`config.mk`:
```
export PLATFORM = asap7
export DESIGN_NAME = spike_time_capture
export DESIGN_NICKNAME = d
export VERILOG_FILES = /design/src/rtl/spike_time_capture.sv
export SDC_FILE = /design/constraint.sdc
export NUM_CORES = 1
export LEC_CHECK = 0
export BUFFER_PORTS_ARGS = -buffer_cell BUFx2_ASAP7_75t_R
export CORE_UTILIZATION = 25
export CORNER = BC
export DETAILED_ROUTE_END_ITERATION = 7
export SLEW_MARGIN = 20
export SYNTH_ARGS = -nofsm -noshare
export SYNTH_HDL_FRONTEND = slang
export SYNTH_SLANG_ARGS = --single-unit
```
`constraint.sdc`:
```
# times in ps, capacitances in fF
create_clock -name clk -period 225 [get_ports clk]
set_input_delay 22.5 -clock clk [delete_from_list [all_inputs] [get_ports clk]]
set_output_delay 22.5 -clock clk [all_outputs]
set_load 1 [all_outputs]
```
`src/rtl/spike_time_capture.sv`:
```
// Measures the first 1->0 time of each sorted spike lane over one gamma window.
// The packed times and an ordering flag go to a valid/ready consumer.
module spike_time_capture #(
    parameter int N     = 4,
    parameter int TW    = 4,
    parameter int GAMMA = 15
) (
    input  logic            clk,
    input  logic            rst_n,
    input  logic            start,
    input  logic [N-1:0]    spike_in,
    input  logic            out_ready,
    output logic            out_valid,
    output logic [N*TW-1:0] out_times,
    output logic            order_err,
    output logic            busy
);

    typedef enum logic [1:0] {IDLE, WINDOW, DONE} state_t;

    localparam logic [TW-1:0] NO_SPIKE   = '1;
    localparam logic [TW-1:0] LAST_COUNT = TW'(GAMMA - 1);

    state_t               state, state_next;
    logic [TW-1:0]        count;
    logic [N-1:0]         prev, captured, captured_next, fall;
    logic [N-1:0][TW-1:0] times, times_next;
    logic                 last_edge, err_next;

    // NOTE: every variable driven here gets a default first, so no path can infer a latch.
    always_comb begin
        fall          = prev & ~spike_in & ~captured;
        captured_next = captured | fall;
        times_next    = times;
        for (int i = 0; i < N; i++) begin
            if (fall[i]) times_next[i] = count;
        end
        // NO_SPIKE is all ones, so silent trailing lanes never look out of order.
        err_next = 1'b0;
        for (int i = 1; i < N; i++) begin
            if (times_next[i] < times_next[i-1]) err_next = 1'b1;
        end
        last_edge = (count == LAST_COUNT);
    end

    always_ff @(posedge clk or negedge rst_n) begin
        if (!rst_n) state <= IDLE;
        else        state <= state_next;
    end

    always_comb begin
        state_next = state;
        unique case (state)
            IDLE:    if (start)     state_next = WINDOW;
            WINDOW:  if (last_edge) state_next = DONE;
            DONE:    if (out_ready) state_next = IDLE;
            default:                state_next = IDLE;
        endcase
    end

    always_comb begin
        busy      = (state != IDLE);
        out_valid = (state == DONE);
    end

    // NOTE: sequential state uses non-blocking assignments so every flop samples pre-edge values.
    always_ff @(posedge clk or negedge rst_n) begin
        if (!rst_n) begin
            prev      <= '1;
            count     <= '0;
            captured  <= '0;
            times     <= {N{NO_SPIKE}};
            out_times <= '0;
            order_err <= 1'b0;
        end else begin
            unique case (state)
                IDLE: begin
                    if (start) begin
                        prev     <= spike_in;
                        count    <= '0;
                        captured <= '0;
                        times    <= {N{NO_SPIKE}};
                    end
                end
                WINDOW: begin
                    prev     <= spike_in;
                    captured <= captured_next;
                    times    <= times_next;
                    count    <= count + TW'(1);
                    // Result is latched with this edge's captures already folded in.
                    if (last_edge) begin
                        out_times <= times_next;
                        order_err <= err_next;
                    end
                end
                DONE: begin
                    if (out_ready) order_err <= 1'b0;
                end
                default: ;
            endcase
        end
    end

endmodule

```
==> run metrics, run 1 <==
commonest cells in the netlist=47 x DFFASRHQNx1, 30 x NAND2x1, 26 x INVx1; area leader, netlist=DFFASRHQNx1; highest routed layer=M5; WL M3=365 um; delay of the slowest critical-path stage=51 ps; Ys Warns=1; Num CTS Buffers=5; total wire length=slightly below 800 um; Mapped Area=39.5 sq um; routability cong.=around 0.55; Clk pin slew, worst setup/hold paths=23 ps; Post-Place Cells=429; Post-CTS Setup Bufs=0; Die Span Y=14.6 um; IO Port Bufs=26; CP Cell Sequence=OR2x2 -> OR3x1 -> NAND2x1 -> AO32x1 -> OA221x2 -> AO211x2; max_cap viols=0; synth top area cells=DFFASRHQNx1 45%, NAND2x1 6.6%, OA21x2 5.2%; Post-Synthesis Cells=267; Register Area=between 15 and 20 sq um; DP Worst Slack=22.9 ps; Tmin final=205 ps; highest clock rate=roughly 4900 MHz; 1st-pass router iterations=4; register area share after synthesis=a little under half; setup violators final=0; CTS Hold Bufs=5; FILL cells=757; CP required=~260 ps; Initial Util=around 25%; Crit Path Category=register to register; Post-Syn Area per Cell=between 0.1 and 0.15 sq um; vias in the first global route=~2,600; Final nets=between 300 and 400; Setup TNS Final=0 ps; area occupied by multi-input gates=between 15 and 20 sq um; final worst-path cycle share=a little over 90%; main flop type after synthesis=DFFASRHQNx1; gr ovfl total=0; Worst-Margin Slew=around 150 ps; WL per Instance=1.79 um; first-pass GRT wire length=between 1000 and 1500 um; relative slew slack=53.5%; final number of max-transition violations=0; CTS root buf=BUFx4; CP arrival=around 240 ps; Yosys cell types=37; setup ws final=19.6 ps; Yosys top cell area share=~45%; share of post-route cells with drive strength above 1=27.1%; total power draw=1790 uW; half-perimeter wire length after placement=601 um; via count=2,793; PostCTS Resize Cnt=0; final hold vios=0; HP Class=primary input to asynchronous set/reset pin; floorplan row count=46; Power Density=37,700 nW/um^2; Clock Skews=3.27 ps; FFs w/ async S/R, synth=between 90% and 100%; H-tree depth=2; Residual DRC=0; CTS Buffer Depth=2; Yosys reg bits=47; CP max FO=7; library cell with the highest instance count after synthesis=DFFASRHQNx1; Worst-Skew Late Latency=between 40 and 50 ps; core area=~160 sq um; M2 WL=about 350 um; die footprint=about 210 sq um; CTS tree=done; CP max stage cell=DFFASRHQNx1; WP buf/inv=0; largest net degree at the start of global routing=38; Area Growth Syn to Fin=19.8%; LEAKAGE=0.0225 uW; die width=around 15 um; RSZ-0062 raised after global routing=false; Post-Layout Cell Count=442; Ports=27; post-route ant nets=0; Top delay family on crit path=simple AND/OR/NAND/NOR gates; status=complete, no violations; CP Launch Type=register; starting DRC count in detailed routing=99; GR Util All Layers=4.83%; n_diodes=0; M4 wire length=67 um; final core utilization=between 30% and 40%; Worst Setup End Kind=register; Sink Count=47; Peak VDD IR=between 0.006 and 0.007 V; vias per cell=~6.3
## kinds of logic (layout without fill, tap and decap cells)
group / count (synthesis) / in the layout / share of synthesized area, %
AOI/OAI and AO/OA: 88 / 88 / 27.1
and+or+nand+nor: 88 / 88 / 20.8
DFF: 47 / 47 / 45.1
buffers and inverters: 40 / 77 / 5.86
adders and majority gates: 2 / 2 / 0.664
other: 1 / 47 / 0.111
xor gates and xnor gates: 1 / 1 / 0.406
## state kept, by name, summed over array words and instances (netlist names)
register / flops
times: 16
captured: 4
out_times: 16
prev: 4
order_err: 1
count: 4
state: 2
## cells in the final DEF (no fill, tap or decap), drive strengths merged, types with 2 or more instances in the layout
| cell type | count |
|---|---|
| AND3 | 12 |
| OA211 | 2 |
| AO21 | 21 |
| OR3 | 13 |
| AND2 | 8 |
| OR2 | 3 |
| AO211 | 2 |
| DFFASRHQN | 47 |
| INV | 29 |
| TIEHI | 47 |
| AND4 | 2 |
| NAND2 | 30 |
| NOR2 | 16 |
| BUF | 47 |
| MAJ | 2 |
| AOI21 | 7 |
| AOI22 | 13 |
| AOI221 | 5 |
| OA21 | 20 |
| OAI21 | 12 |
## power breakdown
group | internal, uW | total, uW | switching [uW]
Combinational | 450 | 965 | 515
Clock | 63.5 | 180 | 117
Sequential | 519 | 641 | 122
Total | 1030 | 1790 | 753
## layer usage
metal	global-route usage [%]	vias to the layer above
M1	-	1038
M2	12.8	1601
M3	8.60	142
M4	1.46	12
M5	0.818	0
M6	0	0
M7	0	-
## final cells by class
class / count / area share (%)
repair buffers: 42 / 6.92
clock inverters: 3 / 1.02
clock buffers: 5 / 1.08
inverters: 27 / 2.52
multi-input cells: 179 / 40.9
tie cells: 47 / 4.34
flip-flops and latches: 47 / 37.6
well taps: 92 / 5.66
## metrics by stage
step           hold slack (ps)  cell area (sq um)
2_1_floorplan            -3.29               41.6
3_3_place_gp              38.9               46.0
3_5_place_dp              38.4               46.0
4_1_cts                   3.16               47.4
5_1_grt                   2.94               47.4
6_report                  2.27               47.4
## path summary, 6_finish.rpt
| check | startpoint | to | slack [ps] | cells past startpoint |
|---|---|---|---|---|
| worst max-delay path | prev[2] | order_err | 20 | 6 |
| worst min-delay path | rst_n | captured[1] | 2 | 1 |
| worst max register to register | prev[2] | order_err | 20 | 6 |
| worst min register to register | times[13] | times[13] | 39 | 1 |
| max in group asynchronous | rst_n | out_times[13] | 147 | 2 |
| min in group clk | spike_in[0] | prev[0] | 3 | 3 |
Power figures use the tool's default switching activity.
==> run 2: changes to the inputs <==
--- a/config.mk
+++ b/config.mk
@@ -6,6 +6,7 @@
 export NUM_CORES = 1
 export LEC_CHECK = 0
 export BUFFER_PORTS_ARGS = -buffer_cell BUFx2_ASAP7_75t_R
+export CAP_MARGIN = 25
 export CORE_UTILIZATION = 25
 export CORNER = BC
 export DETAILED_ROUTE_END_ITERATION = 7
==> constraint.sdc (replaced) <==
# times in ps, capacitances in fF
create_clock -name clk -period 190 [get_ports clk]
set_input_delay 19 -clock clk [delete_from_list [all_inputs] [get_ports clk]]
set_output_delay 19 -clock clk [all_outputs]
set_load 1 [all_outputs]
==> run metrics, run 2 (same netlist as run 1, synthesis figures left out) <==
FILL cells=748 (was 757); Sink Count=47 (unchanged); die footprint=212 sq um (unchanged); most frequent cells in the layout=47 x DFFASRHQNx1, 47 x TIEHIx1, 35 x BUFx3 (was 47 x DFFASRHQNx1, 47 x TIEHIx1, 31 x BUFx2); total power draw=2300 uW (was 1790 uW); Peak VDD IR=0.00677 V (was 0.00660 V); Initial Util=25.4% (unchanged); CTS tree=done (unchanged); floorplan row count=46 (unchanged); final number of max-transition violations=0 (unchanged); first-pass GRT wire length=1340 um (was 1330 um); CP Cell Sequence=BUFx3 -> NOR2x1 -> AND3x1 -> AO21x1 -> MAJx2 -> OA221x2 -> AO211x2 (was OR2x2 -> OR3x1 -> NAND2x1 -> AO32x1 -> OA221x2 -> AO211x2); vias in the first global route=2,695 (was 2,557); status=complete, but fails checks (was complete, no violations); Worst Setup End Kind=register (unchanged); Die Span Y=14.6 um (unchanged); core area=156 sq um (unchanged); final worst-path cycle share=101% (was 91.3%); HP Class=primary input to register (was primary input to asynchronous set/reset pin); setup violators final=1 (was 0); area occupied by multi-input gates=19.6 sq um (was 19.4 sq um); Clock Skews=4.03 ps (was 3.27 ps); CP max FO=3 (was 7); Top Registers=out_times (16), times (16) (unchanged); setup ws final=-1.82 ps (was 19.6 ps); via count=2,844 (was 2,793); n_diodes=0 (unchanged); 1st-pass router iterations=4 (unchanged); CP arrival=222 ps (was 238 ps); die width=14.6 um (unchanged); final hold vios=0 (unchanged); starting DRC count in detailed routing=40 (was 99); CTS root buf=BUFx4 (unchanged); gr ovfl total=0 (unchanged); delay of the slowest critical-path stage=48 ps (was 51 ps); highest clock rate=5210 MHz (was 4870 MHz); Clk pin slew, worst setup/hold paths=22 ps (was 23 ps); CP max stage cell=DFFASRHQNx1 (unchanged); Final nets=388 (was 357); largest net degree at the start of global routing=48 (was 38); Worst-Margin Slew=80.5 ps (was 149 ps); CP Launch Type=register (unchanged); CTS Buffer Depth=2 (unchanged); vias per cell=6.01 (was 6.32); Post-Layout Cell Count=473 (was 442); half-perimeter wire length after placement=607 um (was 601 um); WL per Instance=1.74 um (was 1.79 um); IO Port Bufs=26 (unchanged); RSZ-0062 raised after global routing=true (was false); LEAKAGE=0.0259 uW (was 0.0225 uW); Residual DRC=0 (unchanged); Area Growth Syn to Fin=27.6% (was 19.8%); CP required=220 ps (was 258 ps); post-route ant nets=0 (unchanged); Crit Path Category=register to register (unchanged); routability cong.=0.550 (was 0.554); H-tree depth=2 (unchanged); failing checks=negative setup slack; Worst-Skew Late Latency=45 ps (about the same); Ports=27 (unchanged); Tmin final=192 ps (was 205 ps); Post-Place Cells=449 (was 429); flop2flop setup slack=-2 ps (was 20 ps); Register Area=17.8 sq um (unchanged); relative slew slack=74.8% (was 53.5%); Power Density=45,500 nW/um^2 (was 37,700 nW/um^2); total wire length=824 um (was 792 um); GR Util All Layers=4.93% (was 4.83%); share of post-route cells with drive strength above 1=33.6% (was 27.1%); Num CTS Buffers=5 (unchanged); max_cap viols=0 (unchanged)
[run 2: cell types whose count changed in the layout (fill, tap and decap cells not counted), moves of 2 or more]
cell    change
BUFx2       +3
BUFx6f      +4
BUFx8       +2
BUFx3      +25
[run 2: area by class of cell]
class | instances | share of cell area (%)
inverters | 27 | 2.40
tie cells | 47 | 4.07
multi-input cells | 179 | 38.8
repair buffers | 73 | 12.3
clock buffers | 8 | 1.85
well taps | 92 | 5.32
flip-flops and latches | 47 | 35.3
[run 2: routing by layer]
layer  wire [um]  global-route usage [%]  vias up
M7             0                       0        -
M6             0                       0        0
M5            10                   0.877        0
M4            74                    1.59       19
M3           385                    9.26      135
M2           354                    12.3     1590
M1             -                       -     1100
[run 2: final timing paths]
| path | end | startpoint | cells past startpoint |
|---|---|---|---|
| worst min-delay path | prev[3] | spike_in[3] | 3 |
| worst max-delay path | order_err | prev[2] | 7 |
| max in group asynchronous | times[14] | rst_n | 4 |
| min in group asynchronous | state[1] | rst_n | 4 |
| worst max register to register | order_err | prev[2] | 7 |
| worst min register to register | times[12] | times[12] | 1 |
[run 2: critical path: cells and delay by family, from the launching register on]
family / cells / cell delay (ps)
AOI/OAI and AO/OA: 3 / 53
DFF: 1 / 48
and+or+nand+nor: 2 / 37
adders and majority gates: 1 / 21
buffers and inverters: 1 / 19
[run 2: power by group]
group	leakage (uW)	switching (uW)	total, uW	internal, uW
combinational	0.0195	650	1300	655
sequential	0.00567	141	756	616
clock	0.000728	120	237	117
total	0.0259	910	2300	1390
[run 2: per-stage QoR]
stage	utilization [%]	setup TNS, ps	area, sq um	worst slack (ps)	hold WS, ps
2_1_floorplan	-	-11.4	41.6	-11.4	-6.79
3_3_place_gp	30.9	-0.488	48.0	-0.488	37.8
3_5_place_dp	30.9	-2.33	48.0	-2.33	37.6
4_1_cts	32.0	-0.408	49.8	-0.408	1.49
5_1_grt	32.4	-4.99	50.5	-4.99	0.585
6_report	32.4	-1.82	50.5	-1.82	0.510
[run 2: timing repair]
| action | in CTS | in global routing |
|---|---|---|
| setup buffers | 4 | 5 |
| gates cloned | 0 | 0 |
| setup endpoints to repair | 2 | 1 |
| pin swaps | 6 | 7 |
| hold buffers | 6 | 1 |
| gates resized for setup | 2 | 2 |
| endpoints found under the hold margin | 38 | 3 |
==> run 3: changes to the inputs <==
==> constraint.sdc (replaced) <==
# times in ps, capacitances in fF
create_clock -name clk -period 224 [get_ports clk]
set_input_delay 22.4 -clock clk [delete_from_list [all_inputs] [get_ports clk]]
set_output_delay 22.4 -clock clk [all_outputs]
set_load 1 [all_outputs]
==> run metrics, run 3 (same netlist as run 1, synthesis figures left out) <==
status=complete, no violations (was complete, but fails checks); gr ovfl total=0 (unchanged); LEAKAGE=0.0228 uW (was 0.0259 uW); total wire length=788 um (was 824 um); WP buf/inv=0 (was 1); die footprint=212 sq um (unchanged); Num CTS Buffers=5 (unchanged); die width=14.6 um (unchanged); CP arrival=239 ps (was 222 ps); highest clock rate=4840 MHz (was 5210 MHz); vias per cell=6.23 (was 6.01); DP Worst Slack=23.0 ps (was -2.33 ps); starting DRC count in detailed routing=58 (was 40); post-route ant nets=0 (unchanged); Worst-Margin Slew=75.6 ps (was 80.5 ps); relative slew slack=76.4% (was 74.8%); CP max FO=7 (was 3); Crit Path Category=register to register (unchanged); n_diodes=0 (unchanged); Worst-Skew Late Latency=45 ps (about the same); Top delay family on crit path=simple AND/OR/NAND/NOR gates (was compound AO/OA/AOI/OAI gates); PostCTS Resize Cnt=0 (was 2); delay of the slowest critical-path stage=52 ps (was 48 ps); CP required=256 ps (was 220 ps); Final nets=361 (was 388); routability cong.=0.558 (was 0.550); 1st-pass router iterations=4 (unchanged); Tmin final=207 ps (was 192 ps); CTS root buf=BUFx4 (unchanged); final hold vios=0 (unchanged); Die Span Y=14.6 um (unchanged); Clock Skews=3.83 ps (was 4.03 ps); CTS Buffer Depth=2 (unchanged); Post-Layout Cell Count=446 (was 473); Peak VDD IR=0.00540 V (was 0.00677 V); final number of max-transition violations=0 (unchanged); Top Registers=out_times (16), times (16) (unchanged); WL per Instance=1.77 um (was 1.74 um); via count=2,778 (was 2,844); share of post-route cells with drive strength above 1=28.0% (was 33.6%); first-pass GRT wire length=1290 um (was 1340 um); H-tree depth=2 (unchanged); Area Growth Syn to Fin=20.1% (was 27.6%); Residual DRC=0 (unchanged); most frequent cells in the layout=47 x DFFASRHQNx1, 47 x TIEHIx1, 34 x BUFx2 (was 47 x DFFASRHQNx1, 47 x TIEHIx1, 35 x BUFx3); IO Port Bufs=26 (unchanged); Power Density=37,600 nW/um^2 (was 45,500 nW/um^2); Ports=27 (unchanged); Post-Place Cells=430 (was 449); Post-CTS Setup Bufs=0 (was 4); FILL cells=724 (was 748); vias in the first global route=2,525 (was 2,695); floorplan row count=46 (unchanged); largest net degree at the start of global routing=35 (was 48); setup violators final=0 (was 1); Worst Setup End Kind=register (unchanged); half-perimeter wire length after placement=592 um (was 607 um); Clk pin slew, worst setup/hold paths=22 ps (about the same); RSZ-0062 raised after global routing=false (was true); CP Launch Type=register (unchanged); Sink Count=47 (unchanged); final worst-path cycle share=92.2% (was 101%); setup ws final=17.4 ps (was -1.82 ps); CTS tree=done (unchanged); core area=156 sq um (unchanged); CP max stage cell=DFFASRHQNx1 (unchanged); max_cap viols=0 (unchanged); Setup TNS Final=0 ps (was -1.82 ps); HP Class=primary input to asynchronous set/reset pin (was primary input to register); CP Cell Sequence=OR2x2 -> OR3x1 -> NAND2x1 -> AO32x1 -> OA221x2 -> AO211x2 (was BUFx3 -> NOR2x1 -> AND3x1 -> AO21x1 -> MAJx2 -> OA221x2 -> AO211x2); Initial Util=25.4% (unchanged); GR Util All Layers=4.74% (was 4.93%)
[run 3: path summary, 6_finish.rpt]
check / start / end / slack [ps] / cells past startpoint
setup / recovery: prev[2] / order_err / 17 / 6
hold / removal: rst_n / prev[0] / 4 / 3
setup reg to reg: prev[2] / order_err / 17 / 6
hold reg to reg: times[3] / times[3] / 39 / 1
max in group asynchronous: rst_n / times[2] / 150 / 4
min in group clk: spike_in[3] / prev[3] / 4 / 3
[run 3: layer usage]
layer	track usage (%)	vias up	wire (um)
M1	-	1046	-
M2	12.4	1595	352
M3	8.47	123	355
M4	1.42	14	70
M5	0.896	0	10
M6	0	0	0
M7	0	-	0
[run 3: timing repair]
action	CTS	global route
setup endpoints to repair	0	0
hold buffers	8	0
endpoints found under the hold margin	20	0
[run 3: final cells by class]
cell class	count	area, sq um	area share [%]
clock buffer	5	0.510	1.07
clock inverter	3	0.233	0.491
inverter	27	1.20	2.52
multi-input combinational	179	19.4	40.8
sequential	47	17.8	37.5
tap	92	2.68	5.65
tie	47	2.06	4.33
timing repair buffer	46	3.65	7.67
[run 3: metrics by stage]
stage          hold WS, ps  utilization (%)  cell area (sq um)  power (uW)
6_report              3.51             30.5               47.5        1790
4_1_cts               3.58             30.5               47.5        1800
2_1_floorplan        -3.39                -               41.6        1440
5_1_grt               3.55             30.5               47.5        1860
3_5_place_dp          31.9             29.7               46.2        1630
3_3_place_gp          31.8             29.7               46.2        1620
[run 3: report_power, final]
part           total (uW)  leakage (uW)  internal [uW]  switching (uW)
clock network         172      0.000544           61.6             110
logic                 971        0.0166            454             517
registers             643       0.00567            521             122
total                1790        0.0228           1040             749
[run 3: worst register-to-register path: cells and delay by family (launching register included)]
kind	cells	stage delay (ps)
AOI/OAI and AO/OA	3	57
DFF	1	52
and+or+nand+nor	3	86
